===== config.mk =====
export PLATFORM = ihp-sg13g2
export DESIGN_NAME = mem_arbiter
export DESIGN_NICKNAME = d
export VERILOG_FILES = /design/src/rtl/mem_arbiter_pkg.sv /design/src/rtl/rr_picker.sv /design/src/rtl/mem_arbiter.sv
export SDC_FILE = /design/constraint.sdc
export NUM_CORES = 1
export LEC_CHECK = 0
export BUFFER_PORTS_ARGS = -buffer_cell sg13g2_buf_2
export CELL_PAD_IN_SITES_DETAIL_PLACEMENT = 1
export CELL_PAD_IN_SITES_GLOBAL_PLACEMENT = 1
export CORE_ASPECT_RATIO = 1.75
export CORE_MARGIN = 24
export CORE_UTILIZATION = 30
export CTS_CLUSTER_SIZE = 5
export DETAILED_ROUTE_END_ITERATION = 10
export GPL_TIMING_DRIVEN = 0
export PLACE_DENSITY_LB_ADDON = 0.1
export SLEW_MARGIN = 40
export SYNTH_ARGS = -nofsm -noshare
export SYNTH_HDL_FRONTEND = slang
export SYNTH_SLANG_ARGS = --single-unit

===== constraint.sdc =====
create_clock -name clk -period 1 [get_ports clk]
set_input_delay 0.2 -clock clk [delete_from_list [all_inputs] [get_ports clk]]
set_output_delay 0.2 -clock clk [all_outputs]
set_load 0.02 [all_outputs]

===== src/rtl/mem_arbiter_pkg.sv =====
// mem_arbiter_pkg: FSM state encoding and port indices shared by the arbiter.
package mem_arbiter_pkg;
    typedef enum logic [1:0] {
        IDLE   = 2'd0,
        SERVE  = 2'd1,
        LOCKED = 2'd2
    } state_t;
    localparam int unsigned PORT_CPU = 0;
    localparam int unsigned PORT_MON = 1;
endpackage


===== src/rtl/rr_picker.sv =====
// rr_picker: 2-way round-robin winner from an eligible mask and the last-winner pointer.
module rr_picker (
    input  logic [1:0] i_elig,
    input  logic       i_last,
    output logic       o_valid,
    output logic       o_win
);
    always_comb begin
        o_valid = |i_elig;
        o_win   = &i_elig ? ~i_last : i_elig[1];
    end
endmodule


===== src/rtl/mem_arbiter.sv =====
// mem_arbiter: two-port round-robin arbiter in front of a single-port synchronous memory.
// Lock/ownership support is built only when MEM_ARBITER_LOCK_EN is defined.
module mem_arbiter
    import mem_arbiter_pkg::*;
#(
    parameter int ADDR_WIDTH = 6,
    parameter int DATA_WIDTH = 16
) (
    input  logic                  clk,
    input  logic                  rst,
    input  logic                  m0_req,
    input  logic                  m0_we,
    input  logic [ADDR_WIDTH-1:0] m0_addr,
    input  logic [DATA_WIDTH-1:0] m0_wdata,
    input  logic                  m0_lock,
    output logic                  m0_gnt,
    output logic                  m0_rvalid,
    output logic [DATA_WIDTH-1:0] m0_rdata,
    input  logic                  m1_req,
    input  logic                  m1_we,
    input  logic [ADDR_WIDTH-1:0] m1_addr,
    input  logic [DATA_WIDTH-1:0] m1_wdata,
    input  logic                  m1_lock,
    output logic                  m1_gnt,
    output logic                  m1_rvalid,
    output logic [DATA_WIDTH-1:0] m1_rdata,
    output logic                  mem_we,
    output logic [ADDR_WIDTH-1:0] mem_addr,
    output logic [DATA_WIDTH-1:0] mem_data,
    input  logic [DATA_WIDTH-1:0] mem_out,
    output logic                  busy
);
    logic [1:0]            w_req, w_we, w_lock, w_elig;
    logic [ADDR_WIDTH-1:0] w_addr [2];
    logic [DATA_WIDTH-1:0] w_wdata [2];
    logic                  w_valid, w_win, w_lock_hit;
    logic [1:0]            r_gnt, r_rvalid;
    logic                  r_last, r_mem_we;
    logic [ADDR_WIDTH-1:0] r_mem_addr;
    logic [DATA_WIDTH-1:0] r_mem_data;
    state_t                r_state, w_next;

    assign w_req[PORT_CPU]   = m0_req;
    assign w_req[PORT_MON]   = m1_req;
    assign w_we[PORT_CPU]    = m0_we;
    assign w_we[PORT_MON]    = m1_we;
    assign w_lock[PORT_CPU]  = m0_lock;
    assign w_lock[PORT_MON]  = m1_lock;
    assign w_addr[PORT_CPU]  = m0_addr;
    assign w_addr[PORT_MON]  = m1_addr;
    assign w_wdata[PORT_CPU] = m0_wdata;
    assign w_wdata[PORT_MON] = m1_wdata;

    // A port whose grant is showing this cycle has its request consumed.
    always_comb begin
        w_elig = w_req & ~r_gnt;
`ifdef MEM_ARBITER_LOCK_EN
        if (r_state == LOCKED) w_elig = w_elig & (r_last ? 2'b10 : 2'b01);
`endif
    end

    rr_picker u_picker (
        .i_elig (w_elig),
        .i_last (r_last),
        .o_valid(w_valid),
        .o_win  (w_win)
    );

`ifdef MEM_ARBITER_LOCK_EN
    assign w_lock_hit = w_valid & w_lock[w_win];
    assign busy       = r_state == LOCKED;
`else
    logic w_unused_lock;
    assign w_unused_lock = ^w_lock;
    assign w_lock_hit    = 1'b0;
    assign busy          = 1'b0;
`endif

    always_comb begin
        w_next = IDLE;
        w_next = w_valid ? (w_lock_hit ? LOCKED : SERVE) : (r_state == LOCKED ? LOCKED : IDLE);
    end

    // In LOCKED only the owner is granted, so the owner is always the last winner.
    always_ff @(posedge clk) begin
        if (rst) begin
            r_state    <= IDLE;
            r_gnt      <= '0;
            r_rvalid   <= '0;
            r_last     <= 1'b1;
            r_mem_we   <= 1'b0;
            r_mem_addr <= '0;
            r_mem_data <= '0;
        end else begin
            r_state  <= w_next;
            r_gnt    <= {w_valid & w_win, w_valid & ~w_win};
            r_rvalid <= r_gnt & {2{~r_mem_we}};
            r_mem_we <= w_valid & w_we[w_win];
            if (w_valid) begin
                r_last     <= w_win;
                r_mem_addr <= w_addr[w_win];
                r_mem_data <= w_wdata[w_win];
            end
        end
    end

    assign m0_gnt    = r_gnt[PORT_CPU];
    assign m1_gnt    = r_gnt[PORT_MON];
    assign m0_rvalid = r_rvalid[PORT_CPU];
    assign m1_rvalid = r_rvalid[PORT_MON];
    assign m0_rdata  = r_rvalid[PORT_CPU] ? mem_out : '0;
    assign m1_rdata  = r_rvalid[PORT_MON] ? mem_out : '0;
    assign mem_we    = r_mem_we;
    assign mem_addr  = r_mem_addr;
    assign mem_data  = r_mem_data;
endmodule


==> reports/metrics.cfg <==
[detailed_routing]
firstDrtPassIters=4
via_per_inst=4.62
wl_per_cell_um=27.8
drt-total-wl_mm=9.93
routed-via-count=1651
drtIter0Drc=96
antenna_left=0
drc=0

[sta]
fin_crit_ns=0.984
drv_fanout=0
setup-violations-final=0
fin_ws_ns=0.0162
worst_slew_pin_slew_ns=0.235
max_clock_freq_ghz=1.02
slew_violations=0
relSlewSlack_pct=90.6
whs_ns=0.176
rsz0062_at_grt=yes
fin_worst_skew_ns=0.00404
period_share_pct=98.4
timing_hold_violations_final=0

[yosys]
syn_area_per_cell_sq_um=15.2
ys.flop_type=dfrbpq_1
ys_ff_latch=28
synth_cell_types=23
ys_top_cells_by_area=dfrbpq_1 (51%), and2_1 (12%), nand3_1 (8.8%), nand2_1 (8.6%), a21oi_1 (3.7%)
yosysMostFrequentCell=and2_1
synthCells=177
synth_area_leader_cell=dfrbpq_1
seq_area_frac_synth_pct=50.9
synthTopCellsByCount=and2_1 (36), nand2_1 (32), dfrbpq_1 (28)
netlist.area_leader.share_pct=50.9
yosysWarnings=1
syn_area_sq_um=2690

[setup_path]
worst_setup_path_end_kind=flip-flop
path_max_fanout=6
slowest_delay_ns=0.20
cp-start-kind=flip-flop
cp_data_arrival_time_ns=1.04
crit_type=reg -> reg
path_cells=nor2b_2 > and2_2 > buf_8 > buf_1 > a21oi_1 > a221oi_1
critPathSlowestCell=dfrbpq_2
timing.rr.start=r_gnt[1]$_SDFF_PP0_
regToRegSetupSlack_ns=0.02
cp_data_required_time_ns=1.06
r2r-end=mem_data[1]$_SDFFE_PP0P_
r2r_cells=6

[cts]
clock-sinks=28
cts_root_buf=buf_4
cts_buffer_depth=2
cts_buffers=5
path_clk_slew_ns=0.05
htree_levels=2
hold_buffers=0
tritoncts=done
clk_latency_ns=0.20

[floorplanning]
pin_count=128
core-area_sq_um=8650
rows=32
die_h_um=173
dieArea_sq_um=20700
tap_cells=0
dieWidth_um=120
start_util_pct=31.1

[placed_design]
hpwl_mm=8.53
place_congestion=0.619
dp_slack_ns=-0.290
port_buffers=124
place_inst=337
place_area_sq_um=4080

[global_routing]
overflow=0
antenna_found_initial=0
track_usage_pct=6.45
grt_pass1_wl_mm=14.0
grt_pass1_vias=1793
grt_max_degree=9

[worst_hold_path]
min_from=m0_addr[5]
holdPathStages=3
min_to=mem_addr[5]$_SDFFE_PP0P_
holdCritPathClass=in -> reg

[pwr]
ir_drop_v=0.00524
p_seq_share_pct=63.4
p_int_mw=2.07
p_clk_share_pct=16.4
p_leak_nw=251
p_comb_share_pct=20.3
swShare_pct=20.3
p_sw_uw=528
power_density_nw_per_um2=564

[layout]
finalNetCount=427
stdcell_count=357
design_area_sq_um=4610
area_growth_pct=71.0
drive_above_1_share_pct=45.7
post-route-util_pct=53.3
nFillCells=637
diodes=0

[flow_run]
maxCapViolCount=0

[status]
outcome=finished, final reports clean

timing repair:
| item | in CTS | in global routing |
|---|---|---|
| endpoints found under the hold margin | 0 | 0 |
| setup endpoints to repair | 34 | 37 |
| gates resized for setup | 24 | 24 |
| setup buffers | 6 | 9 |
| pin swaps | 5 | 12 |
layer usage:
layer,wire length (um),track usage [%],vias to the layer above
Metal1,-,-,940
Metal2,6240,18.2,711
Metal5,0,0,-
Metal4,0,0,0
Metal3,3690,8.60,0
critical path: cells and delay by family (launching register included):
family / cells / cell delay [ns]
AOI/OAI and AO/OA: 2 / 0.21
buffers and inverters: 2 / 0.15
DFF: 1 / 0.20
and+or+nand+nor: 2 / 0.29
worst max path at each step:
| stage | startpoint | end | slack, ns | depth (start not counted) |
|---|---|---|---|---|
| final | r_gnt[1]$_SDFF_PP0_ | mem_data[1]$_SDFFE_PP0P_ | 0.02 | 6 |
| after global placement | m1_req | mem_data[12]$_SDFFE_PP0P_ | -0.15 | 6 |
| after floorplan | r_gnt[0]$_SDFF_PP0_ | mem_addr[0]$_SDFFE_PP0P_ | 0.11 | 5 |
| after detailed placement | m1_req | mem_addr[0]$_SDFFE_PP0P_ | -0.29 | 7 |
| after CTS | r_rvalid[0]$_SDFF_PP0_ | m0_rdata[10] | 0.005 | 4 |
| after global routing | r_gnt[1]$_SDFF_PP0_ | mem_data[1]$_SDFFE_PP0P_ | -0.04 | 6 |
area by class of cell:
| class | count | area (sq um) | area share, % |
|---|---|---|---|
| multi-input combinational | 130 | 1200 | 26.2 |
| tie | 29 | 210 | 4.57 |
| sequential | 28 | 1380 | 29.9 |
| inverter | 6 | 32.7 | 0.709 |
| clock buffer | 5 | 72.6 | 1.58 |
| buffer | 11 | 191 | 4.14 |
| timing repair buffer | 148 | 1520 | 32.9 |
sequential cells by signal, indices dropped and copies added, names as in the netlist:
name	count
r_last	1
r_rvalid	2
mem_addr	6
r_gnt	2
mem_data	16
mem_we	1
logic make-up after synthesis:
group | Yosys count | synth area share [%]
compound gates | 21 | 8.34
flops | 28 | 50.9
other cells | 2 | 0.539
simple gates | 109 | 34.8
buf+inv | 17 | 5.39
cell usage in the layout, fill, tap and decap left out, types with 4 or more instances in the layout:
master / instances
a22oi_1: 5
a21oi_1: 9
tiehi: 28
buf_8: 12
dfrbpq_1: 24
buf_1: 16
nand2b_1: 5
dfrbpq_2: 4
buf_4: 7
buf_2: 126
nand3_1: 26
and2_1: 36
inv_1: 6
nand2_1: 29
a221oi_1: 4
power groups by stage:
stage                     Combinational, mW  Clock, mW  Sequential [mW]
after floorplan                       0.166          0             1.71
after global placement                0.436          0             1.67
after detailed placement              0.448          0             1.67
after CTS                             0.479      0.449             1.65
after global routing                  0.576      0.488             1.65
final                                 0.527      0.425             1.65
stage by stage:
stage / power [mW] / setup TNS, ns
finish: 2.60 / 0
global route: 2.72 / -0.102
CTS: 2.57 / 0
detailed placement: 2.12 / -3.63
global placement: 2.10 / -1.50
floorplan: 1.88 / 0
Power figures use the tool's default switching activity.
